### config.mk
export PLATFORM = asap7
export DESIGN_NAME = coproc_cmd_if
export DESIGN_NICKNAME = d
export VERILOG_FILES = /design/src/rtl/coproc_cmd_if.sv
export SDC_FILE = /design/constraint.sdc
export NUM_CORES = 1
export LEC_CHECK = 0
export BUFFER_PORTS_ARGS = -buffer_cell BUFx3_ASAP7_75t_R
export CAP_MARGIN = 20
export CORE_MARGIN = 0.5
export CORE_UTILIZATION = 50
export CORNER = BC
export DETAILED_ROUTE_END_ITERATION = 10
export PLACE_DENSITY = 0.78
export SYNTH_ARGS = -nofsm -noshare
export SYNTH_HDL_FRONTEND = slang
export SYNTH_SLANG_ARGS = --single-unit
### constraint.sdc
# times in ps, capacitances in fF
create_clock -name clk -period 200 [get_ports clk]
set_input_delay 20 -clock clk [delete_from_list [all_inputs] [get_ports clk]]
set_output_delay 20 -clock clk [all_outputs]
set_load 5 [all_outputs]
### src/rtl/coproc_cmd_if.sv
// MMIO command front end for the image coprocessor: command FIFO, issue FSM,
// status/counter registers. Optional completion interrupt under `COPROC_IRQ_EN.
module coproc_cmd_if #(
  parameter int DEPTH = 4,
  parameter int CNT_W = 16
) (
  input  logic        clk,
  input  logic        rst,
  input  logic        we,
  input  logic        re,
  input  logic [1:0]  addr,
  input  logic [31:0] wdata,
  output logic [31:0] rdata,
  output logic        start,
  output logic [2:0]  func,
  output logic        gray,
  output logic        img_idx,
  input  logic        rdy,
  input  logic        done,
  output logic        irq
);

  localparam int AW = $clog2(DEPTH);
  localparam int CW = AW + 1;

  typedef enum logic [1:0] {S_IDLE, S_ISSUE, S_WAIT} state_t;

  state_t           state_q;
  logic             start_q;
  logic [2:0]       func_q;
  logic             gray_q;
  logic             img_q;
  logic [CNT_W-1:0] done_cnt_q;
  logic             done_flag_q;
  logic             ovf_q;
  logic [31:0]      rdata_q;

  logic [4:0]       mem_q [DEPTH];
  logic [AW-1:0]    wr_ptr_q;
  logic [AW-1:0]    rd_ptr_q;
  logic [CW-1:0]    count_q;
  logic [CW-1:0]    count_d;

  logic             full;
  logic             empty;
  logic             pop;
  logic             cmd_wr;
  logic             push;
  logic             ovf_set;
  logic             ctrl_wr;
  logic             complete;
  logic             irq_en;
  logic [4:0]       count5;
  logic [31:0]      status_w;
  logic [31:0]      rd_mux;
  logic             unused_wdata;

  assign unused_wdata = ^wdata[31:5];

  // Handshake: a pop happens only in IDLE with rdy high; a push while full
  // is accepted only when the same edge pops.
  always_comb begin
    full     = (count_q == CW'(DEPTH));
    empty    = (count_q == '0);
    pop      = (state_q == S_IDLE) && !empty && rdy;
    cmd_wr   = we && (addr == 2'd0);
    push     = cmd_wr && (!full || pop);
    ovf_set  = cmd_wr && full && !pop;
    ctrl_wr  = we && (addr == 2'd2);
    complete = done && ((state_q == S_ISSUE) || (state_q == S_WAIT));
  end

  always_comb begin
    count_d = count_q;
    case ({push, pop})
      2'b10:   count_d = count_q + CW'(1);
      2'b01:   count_d = count_q - CW'(1);
      default: count_d = count_q;
    endcase
  end

  always_ff @(posedge clk) begin
    if (push) mem_q[wr_ptr_q] <= wdata[4:0];
  end

  always_ff @(posedge clk) begin
    if (rst) begin
      wr_ptr_q <= '0;
      rd_ptr_q <= '0;
      count_q  <= '0;
    end else begin
      if (push) wr_ptr_q <= wr_ptr_q + AW'(1);
      if (pop)  rd_ptr_q <= rd_ptr_q + AW'(1);
      count_q <= count_d;
    end
  end

  always_ff @(posedge clk) begin
    if (rst) begin
      state_q     <= S_IDLE;
      start_q     <= 1'b0;
      func_q      <= 3'd0;
      gray_q      <= 1'b0;
      img_q       <= 1'b0;
      done_cnt_q  <= '0;
      done_flag_q <= 1'b0;
    end else begin
      start_q <= 1'b0;
      case (state_q)
        S_IDLE: begin
          if (pop) begin
            state_q                 <= S_ISSUE;
            start_q                 <= 1'b1;
            {img_q, gray_q, func_q} <= mem_q[rd_ptr_q];
          end
        end
        S_ISSUE: state_q <= done ? S_IDLE : S_WAIT;
        S_WAIT:  if (done) state_q <= S_IDLE;
        default: state_q <= S_IDLE;
      endcase
      // A completion on the same edge as a clear keeps the flag set.
      if (complete) begin
        done_cnt_q  <= done_cnt_q + CNT_W'(1);
        done_flag_q <= 1'b1;
      end else if (ctrl_wr && wdata[0]) begin
        done_flag_q <= 1'b0;
      end
    end
  end

  always_comb begin
    count5   = 5'(count_q);
    status_w = {23'd0, count5[3:0], full, empty, ovf_q, done_flag_q,
                (state_q != S_IDLE)};
    rd_mux   = 32'd0;
    case (addr)
      2'd1:    rd_mux = status_w;
      2'd2:    rd_mux = {29'd0, irq_en, 2'b00};
      2'd3:    rd_mux = 32'(done_cnt_q);
      default: rd_mux = 32'd0;
    endcase
  end

  always_ff @(posedge clk) begin
    if (rst) begin
      ovf_q   <= 1'b0;
      rdata_q <= 32'd0;
    end else begin
      if (ovf_set)                    ovf_q <= 1'b1;
      else if (ctrl_wr && wdata[1])   ovf_q <= 1'b0;
      if (re) rdata_q <= rd_mux;
    end
  end

`ifdef COPROC_IRQ_EN
  logic irq_en_q;
  logic irq_q;

  always_ff @(posedge clk) begin
    if (rst) begin
      irq_en_q <= 1'b0;
      irq_q    <= 1'b0;
    end else begin
      if (ctrl_wr) irq_en_q <= wdata[2];
      irq_q <= irq_en_q & done_flag_q;
    end
  end

  assign irq_en = irq_en_q;
  assign irq    = irq_q;
`else
  assign irq_en = 1'b0;
  assign irq    = 1'b0;
`endif

  assign rdata   = rdata_q;
  assign start   = start_q;
  assign func    = func_q;
  assign gray    = gray_q;
  assign img_idx = img_q;

endmodule
# Word-level counts from Yosys, hierarchy flattened
# Memory sizes are Yosys's and may differ from the RTL's. A register that Yosys moved wholly into a read port is not among the register bits.
# Cells that the tools add are included.
# totals
ramBits	20
regBits	60
wordCells	64
mem_count	1
# classes
n_reduce_logical	25
n_eq_ne	10
addsub	5
muxes	13
n_bitwise	1
# mem_list
memory	words	width	read_ports	rd_ports_with_merged_regs	wr	line	text
mem_q	4	5	1	1	1	38	logic [4:0] mem_q [DEPTH];
# ops
op	count
$pmux 16 s2	1
$add 16x1->16 const B	1
$logic_and 1x1->1	10
$eq 2x2->1 const B	4
$reduce_bool 2->1	4
$mux 1	7
$eq 2x1->1 const B	3
$mux 2	3
$pmux 2 s3	1
$pmux 3 s2	1
$add 2x1->2 const B	2
$logic_not 2->1	2
$ne 2x2->1 const B	2
$reduce_and 2->1	2
$add 3x1->3 const B	1
$eq 3x3->1 const B	1
$logic_not 1->1	3
$logic_not 3->1	1
$sub 3x1->3 const B	1
$logic_or 1x1->1	2
$reduce_or 2->1	1
$not 1->1	1

# Logic depth before layout (Yosys ltp)
# Gate-level depths: netlist (run 1).
# depth
ltp_word	8
mapped_depth	6

# Worst setup path after synthesis (run 1)
# Ideal clock, no wire load.
# synth_path
path_type	flip-flop to flip-flop
start	register state_q[0]
end	register done_cnt_q[11]
setup_ps	15.0
path_slack_ps	13.2
required_time_ps	185.0
stages_incl_launch_ff	5
t_arrival_ps	171.8
path_cell_list	DFFHQNx1 > XOR2x2 > AND5x2 > AND5x1 > AO21x2
# synth_between
elab_chain_len	3
word_cells_on_any_way	4
classes_between	eq/ne (2); reduce/logical (2)
# synth_rtl
element	line	text
start: declaration	28	state_t state_q;
start signal: assignment	117	S_ISSUE: state_q <= done ? S_IDLE : S_WAIT;
$eq 2x1->1 / $eq 2x2->1 (equally long branches)	70	complete = done && ((state_q == S_ISSUE) || (state_q == S_WAIT));
$logic_or 1x1->1 (*)	70	
$logic_and 1x1->1 (*)	70	
end signal: assignment	123	done_cnt_q <= done_cnt_q + CNT_W'(1);
end: declaration	33	logic [CNT_W-1:0] done_cnt_q;
# Every way passes the cells marked *; elsewhere a longest branch is shown, timed or not.
# A chain may end at the register's enable or synchronous reset.

# Final worst setup path (run 1)
# layout_path
start	register state_q[0]
end	register done_cnt_q[15]
# The elaborated chain is that of the path after synthesis.

==> summary.md, run 1 <==
| Metric | Value |
|---|---|
| VDD IR-drop max | `7.35 mV` |
| Row count | `37` |
| Cells after synthesis | `roughly 410` |
| Num CTS Buffers | `9` |
| Leak pwr | `36.0 nW` |
| Clock latency on the worst-skew pair | `47 ps` |
| Unrepaired setup endpoints after global routing | `false` |
| Layout area overhead | `13.0%` |
| Syn. warnings | `1` |
| Root buf cell | `BUFx2` |
| Worst hold start | `rst` |
| Worst Path Required | `240 ps` |
| R2R Path End | `done_cnt_q[15]` |
| H-tree depth | `3` |
| Synth unique cells | `35` |
| Initial core utilization | `between 50 and 60%` |
| Clock power share | `26.2%` |
| Hold path depth | `3` |
| Fin crit period | `194 ps` |
| Vias per inst | `6.91` |
| Switching share of power | `31.1%` |
| Seq pwr share | `46.6%` |
| Slew Limit Fails | `0` |
| GRT Residual Overflow | `0` |
| Status | `completed` |
| Critical path startpoint | `state_q[0]` |
| Power Density | `roughly 24000 nW/um^2` |
| Vias | `roughly 3700` |
| CP startpoint kind | `flop` |
| Average wire per standard cell | `1.68 um` |
| Slew @ Worst Pin | `91.4 ps` |
| Layout Nets | `499` |
| Chip Height | `11.1 um` |
| CP Cell Sequence | `XOR2x2 > AND5x2 > AND5x1 > AO21x1` |
| Combinational fraction of design power | `27.2%` |
| RD Place Congestion | `about 0.50` |
| # diodes | `0` |
| Netlist Area Pre-Place | `51.2 um^2` |
| CP delay by family, top | `simple AND/OR/NAND/NOR gates` |
| Total die area | `124 um^2` |
| Fraction of layout cells with a size suffix above 1 | `31.5%` |
| Clock transition at path regs | `25 ps` |
| HPWL after detailed placement | `around 660 um` |
| Tcrit/Tclk final | `96.8%` |
| R2R Path Start | `state_q[0]` |
| Router iterations before antenna repair | `6` |
| Clock skew | `3.18 ps` |
| R2R setup slack | `6 ps` |
| Avg Cell Area, Syn | `0.125 um^2` |
| DR DRC count | `0` |
| Worst setup path category | `reg2reg` |
| Largest net degree at the start of global routing | `25` |
| 1st-iter DRT viols | `a little under 100` |
| CTS tree | `built` |
| CP Max Fanout | `9` |
| Most frequent cells in the layout | `69 x DFFHQNx1, 63 x INVx1, 50 x BUFx3` |
| Final wirelength | `906 um` |
| First-pass GRT wire length | `roughly 1500 um` |
| # IOs | `~80` |
| Core area | `100 um^2` |
| Max Cap Viol | `0` |
| DP Cell Count | `513` |
| #FFs+latches synth | `69` |
| Sequential share of the synthesized area | `39.3%` |
| IO buf count | `34` |
| Worst Path Arrival | `approximately 230 ps` |
| Slowest CP cell | `DFFHQNx1` |
| Total track usage | `9.54%` |
| Post-CTS setup buffers | `0` |
| CTS max path bufs | `2` |
| Endpoint class of the critical path | `flop` |
| Min-Delay Endpoint | `func[0]` |
| Switch Pwr | `roughly 0.00043 W` |
| Reg2reg path depth | `4` |
| Hold crit path type | `in2reg` |
| Int Power | `0.000947 W` |
| Die X | `11.1 um` |
| Fmax | `5170 MHz` |
| Routed Antenna Nets | `0` |
| Slew headroom | `71.4%` |
| Final hold viol count | `0` |
| Final Setup Violations | `0` |
| Cell Count, Final, Fillers Out | `538` |
| Sinks on Clock Net | `between 60 and 70` |
| Fin Setup TNS | `0 ps` |
| Commonest non-fill, non-tap cell in the layout | `DFFHQNx1` |
| Worst path max stage delay | `58 ps` |
| CP Buf/Inv Count | `0` |
| Vias in the first global route | `3530` |
## repair_timing
item	in CTS	in global routing
endpoints found under the hold margin	22	1
hold buffers	8	1
setup endpoints to repair	0	0
resized for setup	0	0
## cell type report
class / count / area (um^2)
Sequential cell: 69 / 20.1
Clock buffer: 14 / 1.47
Tie cell: 17 / 0.744
Fill cell: 539 / 42.5
Clock inverter: 2 / 0.146
Tap cell: 74 / 2.16
Multi-Input combinational cell: 238 / 25.2
Inverter: 64 / 2.81
Timing Repair Buffer: 60 / 5.18
## stage by stage
step                setup slack (ps)  util (%)  total power [W]  instance area [um^2]  hold WS (ps)
floorplan                       13.2         -         0.000963                  51.9          25.1
global placement                7.35      55.4          0.00102                  55.6          40.9
detailed placement              5.95      55.4          0.00103                  55.6          41.6
CTS                             8.04      57.6          0.00137                  57.8         0.315
global route                    3.03      57.6          0.00141                  57.8         0.984
finish                          6.42      57.6          0.00137                  57.8          1.59
## synth_stat cells
master	instances	area (um^2)
AND2x2	14	1.22
AND3x1	15	1.31
AND4x1	25	2.55
AND5x1	5	0.583
AND5x2	1	0.292
AO21x1	30	2.62
AO21x2	1	0.102
AO31x2	3	0.700
AO32x1	2	0.233
AOI211x1	8	1.40
AOI21x1	3	0.350
AOI221x1	1	0.204
BUFx2	36	2.62
BUFx3	1	0.0875
BUFx6f	2	0.292
DFFHQNx1	69	20.1
INVx1	63	2.76
INVx2	1	0.0583
NAND2x1	14	1.22
NAND3x1	2	0.321
NOR2x1	19	1.66
NOR3x1	1	0.160
OA211x2	23	2.68
OA21x2	14	1.43
OA31x2	2	0.437
OAI21x1	4	0.467
OR2x2	4	0.350
OR3x1	26	2.27
OR3x4	1	0.131
OR4x1	11	1.12
OR5x1	2	0.233
TIELOx1	1	0.0437
XNOR2x1	1	0.175
XNOR2x2	4	0.642
XOR2x2	2	0.321
## cell families after synthesis
logic type | after synthesis | share of synthesized area (%)
AOI/OAI and AO/OA | 91 | 20.8
xor gates and xnor gates | 7 | 2.22
DFF | 69 | 39.3
buffers and inverters | 103 | 11.4
and+or+nand+nor | 140 | 26.3
other | 1 | 0.0854
## worst max path at each step
stage,end,slack (ps),cells past startpoint
after floorplan,done_cnt_q[11],13,4
after global placement,done_cnt_q[11],7,4
after detailed placement,done_cnt_q[11],6,4
after CTS,done_cnt_q[15],8,4
after global routing,done_cnt_q[11],3,4
final,done_cnt_q[15],6,4
## power by group through the flow
stage / clock [W] / sequential [W] / combinational (W)
floorplan: 0 / 0.000662 / 0.000302
global placement: 0 / 0.000661 / 0.000363
detailed placement: 0 / 0.000662 / 0.000368
CTS: 0.000361 / 0.000640 / 0.000372
global route: 0.000379 / 0.000643 / 0.000388
finish: 0.000360 / 0.000640 / 0.000374
## state kept, by name, indices dropped and copies added, names as in the netlist, 2 cells and up
| signal | flops |
|---|---|
| rd_ptr_q | 2 |
| count_q | 3 |
| rdata | 16 |
| state_q | 2 |
| mem_q | 20 |
| wr_ptr_q | 2 |
| done_cnt_q | 16 |
| func | 3 |
## layer usage
layer	wire length, um	track usage (%)
M2	344	20.7
M3	468	19.7
M5	29	3.38
M6	0	0
M4	64	2.72
M7	0	0
## tightest hold or removal path, delay by kind of cell
| family | cells | cell delay, ps |
|---|---|---|
| buf+inv | 2 | 24 |
| compound gates | 1 | 17 |
No activity file was read; power rests on OpenSTA's default activity.
==> run 2, diff against run 1 <==
--- a/config.mk
+++ b/config.mk
@@ -8,10 +8,11 @@
 export BUFFER_PORTS_ARGS = -buffer_cell BUFx3_ASAP7_75t_R
 export CAP_MARGIN = 20
 export CORE_MARGIN = 0.5
-export CORE_UTILIZATION = 50
+export CORE_UTILIZATION = 40
 export CORNER = BC
 export DETAILED_ROUTE_END_ITERATION = 10
-export PLACE_DENSITY = 0.78
+export PLACE_DENSITY = 0.65
+export RECOVER_POWER = 25
 export SYNTH_ARGS = -nofsm -noshare
 export SYNTH_HDL_FRONTEND = slang
 export SYNTH_SLANG_ARGS = --single-unit
==> constraint.sdc (replaced) <==
# times in ps, capacitances in fF
create_clock -name clk -period 190 [get_ports clk]
set_input_delay 19 -clock clk [delete_from_list [all_inputs] [get_ports clk]]
set_output_delay 19 -clock clk [all_outputs]
set_load 5 [all_outputs]
==> run 2 against run 1 <==
  * Die area grew 23%
  * Sequential power grew 6.2%
  * Register-to-register slack gained 4 ps
  * Utilization shrank 11 points
  * Power grew 6.9%
  * Clock skew shrank 0.48 ps
  * Largest power group unchanged
==> summary.md, run 2 (synthesis results as in run 1) <==
| Metric | Value |
|---|---|
| Status | `completed` |
| Total track usage | `7.63% (-1.9 points)` |
| Final wirelength | `907 um (+0.11%)` |
| Number of flip-flops in the largest register | `20 (unchanged)` |
| Fin Setup TNS | `0 ps (unchanged)` |
| Tcrit/Tclk final | `94.7% (-2.1 points)` |
| Fillers | `656 (+22%)` |
| Routed Antenna Nets | `0 (unchanged)` |
| Fmax | `5560 MHz (+7.5%)` |
| CP Buf/Inv Count | `2 (+2)` |
| Fraction of layout cells with a size suffix above 1 | `31.6% (+0.15 points)` |
| Total die area | `152 um^2 (+23%)` |
| Final setup margin | `10.0 ps (+3.58 ps)` |
| Worst Path Arrival | `225 ps (-8 ps)` |
| # diodes | `0 (unchanged)` |
| Endpoint class of the critical path | `flop` |
| Layout Nets | `501 (+0.40%)` |
| Die X | `12.3 um (+11%)` |
| Slew headroom | `68.7% (-2.7 points)` |
| Layout area overhead | `14.0%` |
| Min-Delay Endpoint | `ovf_q` |
| Clock latency on the worst-skew pair | `46 ps (about the same)` |
| CP startpoint kind | `flop` |
| CTS tree | `built` |
| Fin crit period | `180 ps (-13.6 ps)` |
| Chip Height | `12.3 um (+11%)` |
| Num CTS Buffers | `9 (unchanged)` |
| VDD IR-drop max | `8.11 mV (+10%)` |
| RD Place Congestion | `0.507 (+1.0%)` |
| HPWL after detailed placement | `660 um (+0.59%)` |
| Power Density | `25200 nW/um^2 (+5.9%)` |
| Worst Path Required | `235 ps (-5 ps)` |
| Vias per inst | `6.51 (-5.8%)` |
| R2R setup slack | `10 ps (+4 ps)` |
| Unrepaired setup endpoints after global routing | `false` |
| Router iterations before antenna repair | `3 (-3)` |
| Crit path top cell by count | `BUFx6f` |
| CP Cell Sequence | `BUFx6f > XNOR2x1 > OR5x1 > BUFx6f > OR4x1 > AO21x2` |
| IO buf count | `34 (unchanged)` |
| Worst path max stage delay | `43 ps (-14 ps)` |
| Core area | `124 um^2 (+24%)` |
| Final Setup Violations | `0 (unchanged)` |
| R2R Path Start | `state_q[0]` |
| Root buf cell | `BUFx4` |
| Vias in the first global route | `3304 (-6.4%)` |
| Slew Limit Fails | `0 (unchanged)` |
| Commonest non-fill, non-tap cell in the layout | `DFFHQNx1` |
| Register bank with the most flops | `mem_q` |
| GRT Residual Overflow | `0 (unchanged)` |
| Slowest CP cell | `DFFHQNx1` |
| Final hold viol count | `0 (unchanged)` |
| Reg2reg path depth | `6 (+2)` |
| Largest net degree at the start of global routing | `25 (unchanged)` |
| Row count | `41 (+11%)` |
| Worst hold start | `we` |
| Leak pwr | `36.6 nW (+1.7%)` |
| Slew @ Worst Pin | `100 ps (+8.65 ps)` |
| Sinks on Clock Net | `69 (unchanged)` |
| Clock transition at path regs | `16 ps (-10 ps)` |
| R2R Path End | `done_cnt_q[11]` |
| CP Max Fanout | `12 (+3)` |
| Most frequent cells in the layout | `69 x DFFHQNx1, 63 x INVx1, 44 x BUFx3` |
| CP delay by family, top | `simple AND/OR/NAND/NOR gates` |
| Max Cap Viol | `0 (unchanged)` |
| First-pass GRT wire length | `1490 um (-1.8%)` |
| Hold path depth | `3 (unchanged)` |
| Dpl ws | `8.67 ps (+2.72 ps)` |
| H-tree depth | `3 (unchanged)` |
| Initial core utilization | `41.2% (-9.8 points)` |
| DR DRC count | `0 (unchanged)` |
| Hold crit path type | `in2reg` |
| Clock skew | `2.71 ps (-0.477 ps)` |
| 1st-iter DRT viols | `89 (-10%)` |
| Average wire per standard cell | `1.66 um (-1.5%)` |
| Vias | `3559 (-4.2%)` |
| CTS max path bufs | `2 (unchanged)` |
| # IOs | `79 (unchanged)` |
| Worst setup path category | `reg2reg` |
run 2: changes by cell type in the layout (fill, tap and decap cells not counted):
cell and delta:
BUFx24 -1, BUFx4 +9, BUFx12 +2, BUFx4f -1
BUFx3 -6, INVx3 -2, BUFx6f +2, BUFx2 -2
run 2: per-layer routing:
metal | vias to the layer above | track usage (%) | wire, um
M2 | 1897 | 18.2 | 397
M5 | 0 | 3.15 | 35
M1 | 1486 | - | -
M6 | 0 | 0 | 0
M4 | 42 | 2.07 | 47
M3 | 134 | 14.3 | 426
M7 | - | 0 | 0
run 2: how the worst max path moves through the flow:
stage,start,to,slack (ps),cells after the start
2_1_floorplan,state_q[0],done_cnt_q[11],3,4
3_3_place_gp,state_q[1],done_cnt_q[11],9,4
3_5_place_dp,state_q[1],done_cnt_q[11],9,4
4_1_cts,state_q[0],done_cnt_q[11],10,6
5_1_grt,state_q[0],done_cnt_q[7],6,6
6_report,state_q[0],done_cnt_q[11],10,6
run 2: what timing repair did:
item	CTS	global route
hold endpoints to repair	21	0
setup buffers	0	0
resized for setup	0	0
hold buffers	6	0
run 2: per-stage QoR:
| step | hold slack [ps] | area (um^2) | power [W] | instances | utilization, % |
|---|---|---|---|---|---|
| after detailed placement | 41.1 | 56.4 | 0.00109 | 526 | 45.3 |
| final | 2.71 | 58.4 | 0.00147 | 547 | 47.0 |
| after global routing | 0.688 | 58.4 | 0.00151 | 547 | 47.0 |
| after CTS | 1.67 | 58.5 | 0.00148 | 547 | 47.1 |
| after global placement | 40.9 | 56.4 | 0.00109 | 526 | 45.3 |
| after floorplan | 24.1 | 51.9 | 0.00101 | 427 | - |
run 2: worst register-to-register path, delay by kind of cell (launching register included):
family          cells  stage delay [ps]
buf+inv             2               36
flops               1               43
compound gates      1               18
simple gates        2               66
xor+xnor            1               16
run 2: layout make-up:
cell class	count	area, um^2	area share, %
clock buffer	15	1.72	2.95
inverter	64	2.81	4.82
multi-input combinational	238	25.2	43.2
sequential	69	20.1	34.5
tap	82	2.39	4.10
tie	17	0.744	1.27
timing repair buffer	62	5.38	9.22
run 2: report_power, final:
part	leakage [nW]	switching, W	internal [W]
Clock	1.36	0.000188	0.000216
Combinational	24.0	0.000202	0.000183
Sequential	11.3	0.0000410	0.000639
Total	36.6	0.000431	0.00104
